===== src/rtl/vscalealu_pkg.sv =====
// Shared ALU opcodes and the combinational result function used by vscalealu_pipe.
// alu_compute works on 64-bit containers; narrower datapaths pass word=1 and keep the low bits.
package vscalealu_pkg;

  localparam int ALU_OP_WIDTH = 4;

  localparam logic [ALU_OP_WIDTH-1:0] ALU_OP_ADD  = 4'd0;
  localparam logic [ALU_OP_WIDTH-1:0] ALU_OP_SLL  = 4'd1;
  localparam logic [ALU_OP_WIDTH-1:0] ALU_OP_XOR  = 4'd4;
  localparam logic [ALU_OP_WIDTH-1:0] ALU_OP_SRL  = 4'd5;
  localparam logic [ALU_OP_WIDTH-1:0] ALU_OP_OR   = 4'd6;
  localparam logic [ALU_OP_WIDTH-1:0] ALU_OP_AND  = 4'd7;
  localparam logic [ALU_OP_WIDTH-1:0] ALU_OP_SEQ  = 4'd8;
  localparam logic [ALU_OP_WIDTH-1:0] ALU_OP_SNE  = 4'd9;
  localparam logic [ALU_OP_WIDTH-1:0] ALU_OP_SUB  = 4'd10;
  localparam logic [ALU_OP_WIDTH-1:0] ALU_OP_SRA  = 4'd11;
  localparam logic [ALU_OP_WIDTH-1:0] ALU_OP_SLT  = 4'd12;
  localparam logic [ALU_OP_WIDTH-1:0] ALU_OP_SGE  = 4'd13;
  localparam logic [ALU_OP_WIDTH-1:0] ALU_OP_SLTU = 4'd14;
  localparam logic [ALU_OP_WIDTH-1:0] ALU_OP_SGEU = 4'd15;

  // Word operands are sign-extended: low 32 bits of arithmetic are unchanged, and both
  // signed and unsigned ordering of the 32-bit values carry over to the 64-bit compare.
  function automatic logic [63:0] alu_compute(input logic [ALU_OP_WIDTH-1:0] op,
                                              input logic word,
                                              input logic [63:0] in1,
                                              input logic [63:0] in2);
    logic [63:0] a;
    logic [63:0] b;
    logic [63:0] r;
    logic [5:0]  sh;
    logic        is_cmp;
    logic        lt_s;
    logic        lt_u;
    a      = word ? {{32{in1[31]}}, in1[31:0]} : in1;
    b      = word ? {{32{in2[31]}}, in2[31:0]} : in2;
    sh     = word ? {1'b0, in2[4:0]} : in2[5:0];
    lt_s   = $signed(a) < $signed(b);
    lt_u   = a < b;
    r      = '0;
    is_cmp = 1'b0;
    case (op)
      ALU_OP_ADD:  r = a + b;
      ALU_OP_SUB:  r = a - b;
      ALU_OP_SLL:  r = a << sh;
      ALU_OP_XOR:  r = a ^ b;
      ALU_OP_OR:   r = a | b;
      ALU_OP_AND:  r = a & b;
      ALU_OP_SRL:  r = word ? ({32'b0, a[31:0]} >> sh) : (a >> sh);
      ALU_OP_SRA:  r = $signed(a) >>> sh;
      ALU_OP_SEQ:  begin is_cmp = 1'b1; r = {63'b0, a == b}; end
      ALU_OP_SNE:  begin is_cmp = 1'b1; r = {63'b0, a != b}; end
      ALU_OP_SLT:  begin is_cmp = 1'b1; r = {63'b0, lt_s};   end
      ALU_OP_SGE:  begin is_cmp = 1'b1; r = {63'b0, !lt_s};  end
      ALU_OP_SLTU: begin is_cmp = 1'b1; r = {63'b0, lt_u};   end
      ALU_OP_SGEU: begin is_cmp = 1'b1; r = {63'b0, !lt_u};  end
      default:     r = '0;
    endcase
    if (word && !is_cmp) begin
      r = {{32{r[31]}}, r[31:0]};
    end
    return r;
  endfunction

endpackage


===== src/rtl/vscalealu_pipe_stage.sv =====
// One valid/ready register slice; accepts new data when empty or when its contents leave
// this cycle, so bubbles collapse and the slice holds steady under backpressure.
module vscalealu_pipe_stage #(
  parameter int WIDTH = 68
) (
  input  logic             clock,
  input  logic             reset,
  input  logic             in_valid,
  output logic             in_ready,
  input  logic [WIDTH-1:0] in_data,
  output logic             out_valid,
  input  logic             out_ready,
  output logic [WIDTH-1:0] out_data
);

  assign in_ready = !out_valid || out_ready;

  always_ff @(posedge clock) begin
    if (reset) begin
      out_valid <= 1'b0;
      out_data  <= '0;
    end else if (in_ready) begin
      out_valid <= in_valid;
      if (in_valid) begin
        out_data <= in_data;
      end
    end
  end

endmodule


===== src/rtl/vscalealu_pipe.sv =====
// Pipelined handshaked ALU: result computed at the input, then carried through STAGES
// register slices together with the op's tag. In-order, one op per cycle sustained.
module vscalealu_pipe
  import vscalealu_pkg::*;
#(
  parameter int XLEN        = 64,
  parameter int SHAMT_WIDTH = 6,
  parameter int STAGES      = 2,
  parameter int TAG_WIDTH   = 4
) (
  input  logic                    clock,
  input  logic                    reset,
  input  logic                    din_valid,
  output logic                    din_ready,
  input  logic [ALU_OP_WIDTH-1:0] din_mode,
  input  logic                    din_word,
  input  logic [TAG_WIDTH-1:0]    din_tag,
  input  logic [XLEN-1:0]         din_arg1,
  input  logic [XLEN-1:0]         din_arg2,
  output logic                    dout_valid,
  input  logic                    dout_ready,
  output logic [XLEN-1:0]         dout_result,
  output logic [TAG_WIDTH-1:0]    dout_tag
);

  localparam int PW = XLEN + TAG_WIDTH;
  // A 5-bit shift amount means a 32-bit datapath, which behaves exactly like word mode.
  localparam bit NARROW = (SHAMT_WIDTH == 5);

  logic [63:0]   arg1_ext;
  logic [63:0]   arg2_ext;
  logic [63:0]   res64;
  logic          word_eff;
  logic          ready_chain [STAGES+1];
  logic          valid_chain [STAGES+1];
  logic [PW-1:0] data_chain  [STAGES+1];

  always_comb begin
    arg1_ext = 64'(din_arg1);
    arg2_ext = 64'(din_arg2);
    word_eff = NARROW ? 1'b1 : din_word;
    res64    = alu_compute(din_mode, word_eff, arg1_ext, arg2_ext);
  end

  assign valid_chain[0]      = din_valid;
  assign data_chain[0]       = {din_tag, res64[XLEN-1:0]};
  assign ready_chain[STAGES] = dout_ready;

  for (genvar i = 0; i < STAGES; i++) begin : g_stage
    vscalealu_pipe_stage #(.WIDTH(PW)) u_stage (
      .clock     (clock),
      .reset     (reset),
      .in_valid  (valid_chain[i]),
      .in_ready  (ready_chain[i]),
      .in_data   (data_chain[i]),
      .out_valid (valid_chain[i+1]),
      .out_ready (ready_chain[i+1]),
      .out_data  (data_chain[i+1])
    );
  end

  assign din_ready                 = !reset && ready_chain[0];
  assign dout_valid                = valid_chain[STAGES];
  assign {dout_tag, dout_result}   = data_chain[STAGES];

endmodule

===== config.mk =====
export PLATFORM = asap7
export DESIGN_NAME = vscalealu_pipe
export DESIGN_NICKNAME = d
export VERILOG_FILES = /design/src/rtl/vscalealu_pkg.sv /design/src/rtl/vscalealu_pipe_stage.sv /design/src/rtl/vscalealu_pipe.sv
export SDC_FILE = /design/constraint.sdc
export NUM_CORES = 2
export LEC_CHECK = 0
export BUFFER_PORTS_ARGS = -buffer_cell BUFx2_ASAP7_75t_R
export CORE_UTILIZATION = 30
export CORNER = TC
export DETAILED_ROUTE_END_ITERATION = 6
export PLACE_DENSITY_LB_ADDON = 0.08
export SYNTH_ARGS = -nofsm -noshare
export SYNTH_HDL_FRONTEND = slang
export SYNTH_SLANG_ARGS = --single-unit

===== constraint.sdc =====
# times in ps, capacitances in fF
create_clock -name clock -period 1210 [get_ports clock]
set_input_delay 242 -clock clock [delete_from_list [all_inputs] [get_ports clock]]
set_output_delay 242 -clock clock [all_outputs]
set_load 2 [all_outputs]

===== asap7_excerpts/config.mk =====
# Some lines of asap7/config.mk
# A value set with ?= is a default, which the design's own settings replace.
export DONT_USE_CELLS          = *x1p*_ASAP7* *xp*_ASAP7*
export DONT_USE_CELLS          += SDF* ICG*
export IO_PLACER_H             ?= M4
export IO_PLACER_V             ?= M5
export PLACE_DENSITY ?= 0.60
export MIN_ROUTING_LAYER       ?= M2
export MIN_CLK_ROUTING_LAYER   ?= M4
export MAX_ROUTING_LAYER       ?= M7

===== asap7_excerpts/tech.lef =====
# Some lines of asap7/lef/asap7_tech_1x_201209.lef
LAYER M2
  TYPE ROUTING ;
  DIRECTION HORIZONTAL ;
  WIDTH 0.018 ;
  PITCH 0.045 0.036 ;
END M2
LAYER M3
  TYPE ROUTING ;
  DIRECTION VERTICAL ;
  PITCH 0.036 ;
  WIDTH 0.018 ;
END M3
LAYER M4
  TYPE ROUTING ;
  DIRECTION HORIZONTAL ;
  PITCH 0.048 ;
  WIDTH 0.024 ;
END M4
LAYER M5
  TYPE ROUTING ;
  DIRECTION VERTICAL ;
  PITCH 0.048 ;
  WIDTH 0.024 ;
END M5
LAYER M6
  TYPE ROUTING ;
  DIRECTION HORIZONTAL ;
  PITCH 0.064 ;
  WIDTH 0.032 ;
END M6
LAYER M7
  TYPE ROUTING ;
  DIRECTION VERTICAL ;
  PITCH 0.064 ;
  WIDTH 0.032 ;
  TYPE ROUTING ;
  DIRECTION VERTICAL ;
END M7
# Some lines of asap7/lef/asap7sc7p5t_28_R_1x_220121a.lef
SITE asap7sc7p5t
  CLASS CORE ;
  SIZE 0.054 BY 0.270 ;
END asap7sc7p5t

===== asap7_excerpts/setRC.tcl =====
# Some lines of asap7/setRC.tcl
# Resistance in kohm and capacitance in fF, per um of wire. Final timing uses extracted values instead.
set_layer_rc -layer M2 -resistance 4.62311E-02 -capacitance 1.84542E-01
set_layer_rc -layer M3 -resistance 3.63251E-02 -capacitance 1.53955E-01
set_layer_rc -layer M4 -resistance 2.03083E-02 -capacitance 1.89434E-01
set_layer_rc -layer M5 -resistance 1.93005E-02 -capacitance 1.71593E-01
set_layer_rc -layer M6 -resistance 1.18619E-02 -capacitance 1.76146E-01
set_layer_rc -layer M7 -resistance 1.25311E-02 -capacitance 1.47030E-01
set_wire_rc -signal -resistance 3.23151E-02 -capacitance 1.73323E-01
set_wire_rc -clock -resistance 5.13971E-02 -capacitance 1.44549E-01

===== asap7_excerpts/cells.lib =====
/* An excerpt, not the whole library; the values are those that the flow read. Cells: for some kinds
   of gate, the type with the most total area after synthesis. It also covers part of the worst
   setup path after layout. Some of that path's arcs have their delay table, with only the index
   points near the path's slews and loads. Where several tables fit an arc's edges, the slowest sets
   its delay; tables that set no delay on this path are left out. Further tables are examples, with
   their first few index points only. All files have the units and conditions of the first.
   Everything else is left out. */
/* asap7/lib/NLDM/asap7sc7p5t_AO_RVT_TT_nldm_211120.lib.gz */
library (asap7sc7p5t_AO_RVT_TT_nldm_211120) {
  delay_model : table_lookup;
  capacitive_load_unit (1,ff);
  leakage_power_unit : "1pW";
  time_unit : "1ps";
  voltage_unit : "1V";
  nom_temperature : 25;
  nom_voltage : 0.7;
  operating_conditions (PVT_0P7V_25C) {
    process : 1;
    temperature : 25;
    voltage : 0.7;
  }
  lu_table_template (delay_template_7x7_x1) {
    variable_1 : input_net_transition;
    variable_2 : total_output_net_capacitance;
  }
  power_lut_template (power_template_7x7_x1) {
    variable_1 : input_transition_time;
    variable_2 : total_output_net_capacitance;
  }
  cell (AO21x1_ASAP7_75t_R) {
    area : 0.08748;
    leakage_power () {
      value : 121.333;
    }
    pin (Y) {
      direction : output;
      function : "(A1 * A2) + (B)";
      max_capacitance : 46.08;
      timing () {
        related_pin : "A2";
        timing_sense : positive_unate;
        timing_type : combinational;
        cell_rise (delay_template_7x7_x1) {
          index_1 ("80, 160");
          index_2 ("5.76, 11.52, 23.04");
          values ( \
            "51.9906, 75.0325, 120.461", \
            "59.34, 82.2048, 127.989" \
          );
        }
      }
      internal_power () {
        related_pin : "B";
        when : "(!A1 * !A2)";
        rise_power (power_template_7x7_x1) {
          index_1 ("5, 10");
          index_2 ("0.72, 1.44");
          values ( \
            "0.101072, 0.105126", \
            "0.096912, 0.100737" \
          );
        }
      }
    }
    pin (A1) {
      direction : input;
      capacitance : 0.556025;
    }
    pin (A2) {
      direction : input;
      capacitance : 0.57002;
    }
    pin (B) {
      direction : input;
      capacitance : 0.570737;
    }
  }
}
/* asap7/lib/NLDM/asap7sc7p5t_OA_RVT_TT_nldm_211120.lib.gz */
library (asap7sc7p5t_OA_RVT_TT_nldm_211120) {
  lu_table_template (delay_template_7x7_x1) {
    variable_1 : input_net_transition;
    variable_2 : total_output_net_capacitance;
  }
  cell (OA211x2_ASAP7_75t_R) {
    area : 0.11664;
    leakage_power () {
      value : 158.446;
    }
    pin (Y) {
      direction : output;
      function : "(A1 * B * C) + (A2 * B * C)";
      max_capacitance : 92.16;
    }
    pin (A1) {
      direction : input;
      capacitance : 0.488092;
    }
    pin (A2) {
      direction : input;
      capacitance : 0.516908;
    }
    pin (B) {
      direction : input;
      capacitance : 0.393812;
    }
    pin (C) {
      direction : input;
      capacitance : 0.404454;
    }
  }
  cell (OA33x2_ASAP7_75t_R) {
    area : 0.1458;
    pin (Y) {
      direction : output;
      function : "(A1 * B1) + (A1 * B2) + (A1 * B3) + (A2 * B1) + (A2 * B2) + (A2 * B3) + (A3 * B1) + (A3 * B2) + (A3 * B3)";
      max_capacitance : 92.16;
      timing () {
        related_pin : "B1";
        timing_sense : positive_unate;
        timing_type : combinational;
        when : "(A1 * !A2 * !A3 * !B2 * !B3)";
        cell_rise (delay_template_7x7_x1) {
          index_1 ("80, 160, 320");
          index_2 ("1.44, 2.88");
          values ( \
            "46.053, 50.0236", \
            "58.716, 62.8896", \
            "74.8819, 79.5441" \
          );
        }
      }
    }
    pin (A1) {
      direction : input;
      capacitance : 0.515753;
    }
    pin (A2) {
      direction : input;
      capacitance : 0.48583;
    }
    pin (A3) {
      direction : input;
      capacitance : 0.550441;
    }
    pin (B1) {
      direction : input;
      capacitance : 0.548862;
    }
    pin (B2) {
      direction : input;
      capacitance : 0.529477;
    }
    pin (B3) {
      direction : input;
      capacitance : 0.585068;
    }
  }
}
/* asap7/lib/NLDM/asap7sc7p5t_SEQ_RVT_TT_nldm_220123.lib */
library (asap7sc7p5t_SEQ_RVT_TT_nldm_220123) {
  power_lut_template (passive_power_template_7x1) {
    variable_1 : input_transition_time;
  }
  cell (DFFHQNx1_ASAP7_75t_R) {
    area : 0.2916;
    leakage_power () {
      value : 229.737;
    }
    pin (QN) {
      direction : output;
      function : "IQN";
      max_capacitance : 46.08;
    }
    pin (CLK) {
      direction : input;
      capacitance : 0.474736;
      internal_power () {
        when : "(!D * !QN)";
        fall_power (passive_power_template_7x1) {
          index_1 ("5, 10, 20");
          values ( \
            "0.573837, 0.570405, 0.564506" \
          );
        }
      }
    }
    pin (D) {
      direction : input;
      capacitance : 0.558822;
    }
    ff (IQN,IQNN) {
      clocked_on : "CLK";
      next_state : "!D";
    }
  }
}
/* asap7/lib/NLDM/asap7sc7p5t_SIMPLE_RVT_TT_nldm_211120.lib.gz */
library (asap7sc7p5t_SIMPLE_RVT_TT_nldm_211120) {
  lu_table_template (delay_template_7x7_x1) {
    variable_1 : input_net_transition;
    variable_2 : total_output_net_capacitance;
  }
  cell (NAND2x1_ASAP7_75t_R) {
    area : 0.08748;
    leakage_power () {
      value : 91.2355;
    }
    pin (Y) {
      direction : output;
      function : "(!A) + (!B)";
      max_capacitance : 46.08;
      timing () {
        related_pin : "B";
        timing_sense : negative_unate;
        timing_type : combinational;
        cell_rise (delay_template_7x7_x1) {
          index_1 ("80, 160, 320");
          index_2 ("2.88, 5.76, 11.52");
          values ( \
            "40.686, 55.8825, 79.3889", \
            "56.0224, 77.1194, 108.249", \
            "78.0247, 106.629, 149.89" \
          );
        }
      }
    }
    pin (A) {
      direction : input;
      capacitance : 0.990183;
    }
    pin (B) {
      direction : input;
      capacitance : 0.990331;
    }
  }
  cell (NOR2x1_ASAP7_75t_R) {
    area : 0.08748;
    pin (Y) {
      direction : output;
      function : "(!A * !B)";
      max_capacitance : 46.08;
      timing () {
        related_pin : "A";
        timing_sense : negative_unate;
        timing_type : combinational;
        cell_fall (delay_template_7x7_x1) {
          index_1 ("20, 40");
          index_2 ("0.72, 1.44, 2.88");
          values ( \
            "13.661, 16.4268, 21.2972", \
            "18.1092, 21.9899, 28.065" \
          );
        }
      }
    }
    pin (A) {
      direction : input;
      capacitance : 1.00136;
    }
    pin (B) {
      direction : input;
      capacitance : 1.01718;
    }
  }
  cell (OR3x1_ASAP7_75t_R) {
    area : 0.08748;
    pin (Y) {
      direction : output;
      function : "(A) + (B) + (C)";
      max_capacitance : 46.08;
      timing () {
        related_pin : "B";
        timing_sense : positive_unate;
        timing_type : combinational;
        cell_fall (delay_template_7x7_x1) {
          index_1 ("10, 20");
          index_2 ("0.72, 1.44, 2.88");
          values ( \
            "28.5706, 32.1562, 38.094", \
            "30.9661, 34.5532, 40.4876" \
          );
        }
      }
    }
    pin (A) {
      direction : input;
      capacitance : 0.591509;
    }
    pin (B) {
      direction : input;
      capacitance : 0.553062;
    }
    pin (C) {
      direction : input;
      capacitance : 0.553348;
    }
  }
}

=== Word-level counts from Yosys, hierarchy flattened ===
Index checks and enable logic that the tools add are counted.

* Latch bits: 0
* Memories kept: 0
* Logic and storage cells: 51
* Output and inout bits: 70
* Flip-flop bits (word level): 138
* Bits in read-only memories: 0
* RAM bits: 0

* Bitwise operators: 3
* Multiply operators: 0
* Eq/ne operators: 15
* Shift operators: 4
* Reduce and logical (&&, ||, !) cells: 14
* $lt $le $gt $ge: 2
* Div/mod/pow operators: 0
* Add/sub/neg operators: 2
* Muxes and demuxes: 7

{| class="wikitable"
|+ Operator list
! operator !! number
|-
| case mux 64 bit (14 select lines) || 1
|-
| two-way mux 64 bit || 4
|-
| < comparator 64 bit || 2
|-
| adder 64 bit || 1
|-
| bitwise AND 64 bit || 1
|-
| equality test 64 bit || 1
|-
| != test 64 bit || 1
|-
| OR 64 bit || 1
|-
| << shifter 64 x 6 -> 64 bit || 1
|-
| >> shifter 32 x 6 -> 64 bit || 1
|-
| >> shifter 64 x 6 -> 64 bit || 1
|-
| >>> shifter 64 x 6 -> 64 bit || 1
|-
| subtractor 64 bit || 1
|-
| bitwise XOR 64 bit || 1
|-
| equality test 4 bit, second input constant || 8
|-
| equality test 4 x 3 -> 1 bit, second input constant || 4
|-
| logical NOT 1 bit || 6
|-
| two-way mux 6 bit || 1
|-
| OR reduction 6 bit || 1
|-
| equality test 4 x 1 -> 1 bit, second input constant || 1
|-
| logical NOT 4 bit || 1
|-
| AND reduction 2 bit || 2
|-
| logical AND 1 bit || 2
|-
| logical OR 1 bit || 2
|-
| two-way mux 1 bit || 1
|}

=== Logic depth before layout (Yosys ltp) ===
* Depth after elaboration: 6
* Gate-level depth with buffers: 19
* Depth with buffers taken out: 14

=== By module ===
A second synthesis with hierarchy kept.

* Cell total of the unflattened synthesis: 4,496
* Area, all modules: 467.318 um2

{| class="wikitable"
|+ By module, submodules not included
! module !! seq. area each (um2) !! instances !! area each (um2) !! cells an instance
|-
| vscalealu_pipe || 0.000 || 1 || 387.332 || 3,892
|-
| vscalealu_pipe_stage || 20.120 || 2 || 39.993 || 302
|}

=== Worst setup path after synthesis ===
No wires, ideal clock.

* Kind: input to register
* Start point: input din_arg2[0]
* End point: register g_stage[0].u_stage.out_data[52]
* Data arrival time: 816.0 ps
* Buffers on the path: 6
* Data required time: 1,188.6 ps
* Slack: 372.6 ps
* Cell stages on the path: 19
* Library setup time: 21.4 ps
* Cells stage by stage: BUFx3 > BUFx3 > BUFx2 > BUFx2 > BUFx2 > BUFx2 > AND2x2 > FAx1 > OR2x2 > MAJx2 > AO32x1 > AO21x1 > AO221x1 > AO21x1 > AO21x1 > AO31x2 > OA21x2 > AO33x2 > AOI221x1

* Word-level cells in the longest chain between the ends: 5
* Elaborated cells on any way between the ends: 11
* Classes of those cells: 2 x add/sub; 4 x shift; 5 x mux

{| class="wikitable"
|+ Ends and longest elaborated chain
! what !! RTL line !! source
|-
| from (decl) || vscalealu_pipe.sv:19 || <nowiki>input logic [XLEN-1:0] din_arg2,</nowiki>
|-
| branches (longest 3 deep; another with subtractor 64 bit) || -- ||
|-
| case mux 64 bit (14 select lines) (*) || vscalealu_pkg.sv:42 || <nowiki>case (op)</nowiki>
|-
| two-way mux 64 bit (*) || vscalealu_pkg.sv:59 || <nowiki>if (word && !is_cmp) begin</nowiki>
|-
| to (signal assigned) || vscalealu_pipe_stage.sv:25 || <nowiki>out_data <= in_data;</nowiki>
|-
| to (decl) || vscalealu_pipe_stage.sv:13 || <nowiki>output logic [WIDTH-1:0] out_data</nowiki>
|}

Mark *: on every way between the ends.
A chain may end at the register's enable or synchronous reset.

=== Final worst setup path ===
* Start point: input din_arg2[3]
* End point: register g_stage[0].u_stage.out_data[57]

The elaborated chain is that of the path after synthesis.

=== Use of the excerpt's cells after synthesis ===
{| class="wikitable"
|+ Cells by type
! cell !! number !! area of all instances (um2)
|-
| AO21x1 || 537 || 46.977
|-
| DFFHQNx1 || 138 || 40.241
|-
| OA211x2 || 345 || 40.241
|-
| NAND2x1 || 363 || 31.755
|-
| OR3x1 || 200 || 17.496
|-
| NOR2x1 || 129 || 11.285
|-
| OA33x2 || 4 || 0.583
|-
| other types (42) || 2,733 || 288.932
|-
| all cells || 4,449 || 477.510
|}

=== Slew, load and delay along the final worst setup path ===
With extracted wires. A load is pins plus wire; the timer also models wire resistance, so a delay can differ from the table's value at that load.

* Kind: input to register
* Input arrival: 242.0 ps

{| class="wikitable"
|+ Arc by arc
! cell !! arc !! transitions !! input wire delay (ps) !! slew at the input (ps) !! fanout !! load (fF) !! cell delay (ps) !! arrival at the output (ps)
|-
| BUFx4 || A -> Y || fall -> fall || 0.1 || 0.3 || 33 || 33.82 || 44.9 || 287.0
|-
| BUFx10 || A -> Y || fall -> fall || 15.3 || 86.4 || 133 || 113.09 || 55.7 || 358.0
|-
| NAND2x1 || B -> Y || fall -> rise || 74.2 || 249.9 || 4 || 6.70 || 99.5 || 531.7
|-
| OA33x2 || B1 -> Y || rise -> rise || 0.6 || 118.1 || 1 || 1.30 || 51.6 || 583.8
|-
| OA31x2 || B1 -> Y || rise -> rise || 0.3 || 14.8 || 3 || 3.58 || 35.8 || 619.9
|-
| NOR2x1 || A -> Y || rise -> fall || 0.7 || 25.9 || 1 || 0.75 || 15.1 || 635.7
|-
| OR3x1 || B -> Y || fall -> fall || 0.1 || 17.2 || 1 || 1.80 || 35.2 || 671.0
|-
| AO211x2 || C -> Y || fall -> fall || 0.4 || 20.2 || 1 || 2.90 || 29.9 || 701.3
|-
| AOI221x1 || C -> Y || fall -> rise || 1.1 || 18.9 || 5 || 4.90 || 40.3 || 742.7
|-
| AO21x1 || A2 -> Y || rise -> rise || 1.3 || 82.7 || 19 || 21.44 || 109.9 || 853.9
|-
| AOI21x1 || B -> Y || rise -> fall || 9.4 || 206.6 || 1 || 0.90 || 29.2 || 892.5
|-
| OA31x2 || B1 -> Y || fall -> fall || 0.1 || 39.2 || 1 || 0.79 || 37.1 || 929.8
|}

* Data arrival time: 929.8 ps
* Data required time: 1,285.4 ps
* Slack: 355.6 ps

==> metrics.md <==
| Metric | Value |
|---|---|
| CTS Sinks | 138 |
| Final Skew | 5.79 ps |
| Post-DP HPWL | 18.9 mm |
| NetSw | 0.000395 W |
| XOR/XNOR Fraction of Synth Area | 5.42% |
| Largest family of logic cells by synthesized area | compound AO/OA/AOI/OAI gates |
| Reg2reg setup slack | 703 ps |
| Commonest non-fill, non-tap cell in the layout | AO21x1 |
| DRT Pass-1 Iters | 7 |
| Setup Crit Path Kind | primary input to register |
| Hold EP | g_stage[0].u_stage.out_data[31]$_SDFFE_PP0P_ |
| Clock Tree Root | BUFx8 |
| Vias | 47169 |
| Max Freq | 1170 MHz |
| Max cap viols | 0 |
| # H-tree levels | 4 |
| Failing checks | slew limit |
| Top FF cell, synth | DFFHQNx1 |
| Most frequent cells in the layout | AO21x1 (537), NAND2x1 (363), OA211x2 (345), AND2x2 (343), OA21x2 (291) |
| Simple-gate portion of the synthesized area | 27.0% |
| WP data required | 1285 ps |
| Bufs on Longest Clock Path | 3 |
| IO Port Bufs | 210 |
| Setup_tns | 0 ps |
| Hold bufs inserted after CTS | 0 |
| Min-Delay Startpoint | g_stage[0].u_stage.out_data[31]$_SDFFE_PP0P_ |
| Worst-margin pin slew | 326 ps |
| Compound-Gate Fraction of Synth Area | 46.9% |
| Top Family by Delay on Critical Path | compound AO/OA/AOI/OAI gates |
| Fill cells | 8146 |
| Grt ovf | 0 |
| Post-Syn Nets | 4592 |
| Register area share after synthesis | 8.43% |
| Post-synth cell types | 49 |
| Slew Limit Fails | 24 |
| Hold Path Depth | 1 |
| Final WL | 23.3 mm |
| Postcts setup bufs | 0 |
| P_int | 0.000490 W |
| Leakage | 376 nW |
| Worst slew margin | -1.95% |
| Final Hold Viols | 0 |
| Area after DPL | 473 sq um |
| Multi-input combinational cell area | 391 sq um |
| CP cell instances | BUFx4, BUFx10, NAND2x1, OA33x2, OA31x2, NOR2x1, OR3x1, AO211x2, AOI221x1, AO21x1, AOI21x1, OA31x2 |
| Fraction of registers with async set/reset | 0% |
| Syn_area_per_cell | 0.107 sq um |
| CTS resizes | 0 |
| Layout area overhead | 0.476% |
| Cell Rows | 147 |
| Power Dens Cells | 1840 nW/um^2 |
| Clock Latency Late Sink | 86 ps |
| Clk pwr share | 16.9% |
| Sequential share of power | 17.8% |
| DR WL/cell | 5.02 um |
| Share of cells above drive strength 1 | 41.1% |
| Cell area after synthesis | 478 sq um |
| Drc violations | 0 |
| RSZ-0062 raised after global routing | false |
| Die Width | 41.9 um |
| Vias in the first global route | 38105 |
| Top cell by count, worst path | OA31x2 |
| Worst ir drop on vdd | 909 uV |
| Yosys warning total | 1 |
| Crit-path max FO | 133 |
| CTS Buf Count | 25 |
| CTS tree | done |
| Adder-cell share of the synthesized area | 2.53% |
| Worst-path clk slew | 14 ps |
| WP buf/inv | 2 |
| Starting density of the core | 30.2% |
| Post-Syn Instances | 4449 |
| Initial DRC Count | 1287 |
| Comb power frac | 65.3% |
| Layout Nets | 4412 |
| FF-to-FF End | g_stage[0].u_stage.out_data[57]$_SDFFE_PP0P_ |
| Status | complete, but fails checks |
| HP Class | register to register |
| Sequential cell area | 40.2 sq um |
| GR Util All Layers | 15.1% |
| Antenna violation net count after detailed routing | 0 |
| Worst reg2reg path depth | 9 |
| Min cycle time layout | 854 ps |
| Design area | 480 sq um |
| Critical Path Max Stage Delay | 110 ps |
| Die ar. | 1760 sq um |
| RD Place Congestion | 0.710 |
| Number of synthesized register bits | 138 |
| Crit end category | register |
| Vias per cell | 10.2 |
| Height of the die | 41.9 um |
| Core Area | 1580 sq um |
| IO Count | 211 |
| Critical Path Start Type | primary input |
| Worst Path Arrival | 930 ps |
| CP max-delay cell | AO21x1 |
| Final setup violation count | 0 |
| Antenna cells | 0 |
| Sw frac | 44.6% |
| FF-to-FF Start | g_stage[0].u_stage.out_valid$_SDFFE_PP0P_ |
| Global-route wire length before repair | 30.3 mm |
| Largest net degree at the start of global routing | 134 |
| Fin crit share | 70.6% |
through the flow:
stage / utilization, % / hold slack, ps / setup slack (ps) / total power [W] / cells
3_5_place_dp: 29.9 / 56.0 / 319 / 0.000727 / 4609
3_3_place_gp: 29.9 / 55.0 / 326 / 0.000729 / 4609
4_1_cts: 30.3 / 56.2 / 404 / 0.000877 / 4638
5_1_grt: 30.3 / 59.2 / 363 / 0.000907 / 4639
6_report: 30.3 / 55.7 / 356 / 0.000885 / 4639
2_1_floorplan: - / 53.6 / 373 / 0.000616 / 4449
cell usage after synthesis (all sizes together), types with 10 or more instances:
library cell  instances  area share (%)
AO22                 53             1.5
DFFHQN              138             8.4
AOI21               123             3.0
NOR2                129             2.4
BUF                 460             7.3
AND3                160             2.9
OA31                 25             1.1
OA22                 27            0.82
AND4                 52             1.1
OA21                291             6.2
MAJ                  89             2.4
XOR2                 43             1.4
NAND2               364             6.7
AND2                344             6.3
OAI22                28            0.85
OAI21               110             2.7
XNOR2               118             4.0
NOR3                 10            0.34
OR2                 104             1.9
OA222                14            0.51
AO221                98             3.0
AOI22                47             1.4
AOI211               53             1.9
AO211                19            0.93
INV                 264             2.4
OA211               345             8.4
AO21                537             9.8
OR3                 200             3.7
AO32                 54             1.3
AO31                 30             1.5
OR4                  49             1.0
AOI221               29             1.2
OR5                  12            0.29
cells by family after synthesis:
kind of cell / after synthesis
adders and majority gates: 91
xor gates and xnor gates: 161
and+or+nand+nor: 1435
DFF: 138
AOI/OAI and AO/OA: 1900
buffers and inverters: 724
final cells by class:
type / count / area share, %
clock buffers: 29 / 1.23
inverters: 264 / 2.45
multi-input cells: 3587 / 81.5
flip-flops and latches: 138 / 8.39
well taps: 368 / 2.24
repair buffers: 253 / 4.22
sequential cells by signal, indices dropped and copies added (netlist names):
register and flops:
g_stage.u_stage.out_data 136, g_stage.u_stage.out_valid 2
per-layer routing:
layer,global-route usage (%),wire length [um],vias up
M1,-,-,15949
M2,36.1,9330,27296
M3,29.1,10700,3580
M4,4.96,2570,342
M5,3.11,719,2
M6,0,0,0
M7,0,0,-
worst max-delay path by stage:
stage,start,to,cells after the start
after detailed placement,din_word,g_stage[0].u_stage.out_data[57]$_SDFFE_PP0P_,12
after CTS,din_word,g_stage[0].u_stage.out_data[57]$_SDFFE_PP0P_,12
final,din_arg2[3],g_stage[0].u_stage.out_data[57]$_SDFFE_PP0P_,12
after global routing,din_arg2[3],g_stage[0].u_stage.out_data[57]$_SDFFE_PP0P_,12
after floorplan,din_arg2[0],g_stage[0].u_stage.out_data[52]$_SDFFE_PP0P_,19
after global placement,din_word,g_stage[0].u_stage.out_data[61]$_SDFFE_PP0P_,12
power groups by stage:
stage          clock network [W]  registers, W  logic (W)
6_report                0.000150      0.000157   0.000578
5_1_grt                 0.000158      0.000158   0.000592
4_1_cts                 0.000153      0.000157   0.000567
3_5_place_dp                   0      0.000161   0.000566
3_3_place_gp                   0      0.000161   0.000567
2_1_floorplan                  0      0.000160   0.000456
No activity file was read; power rests on OpenSTA's default activity.
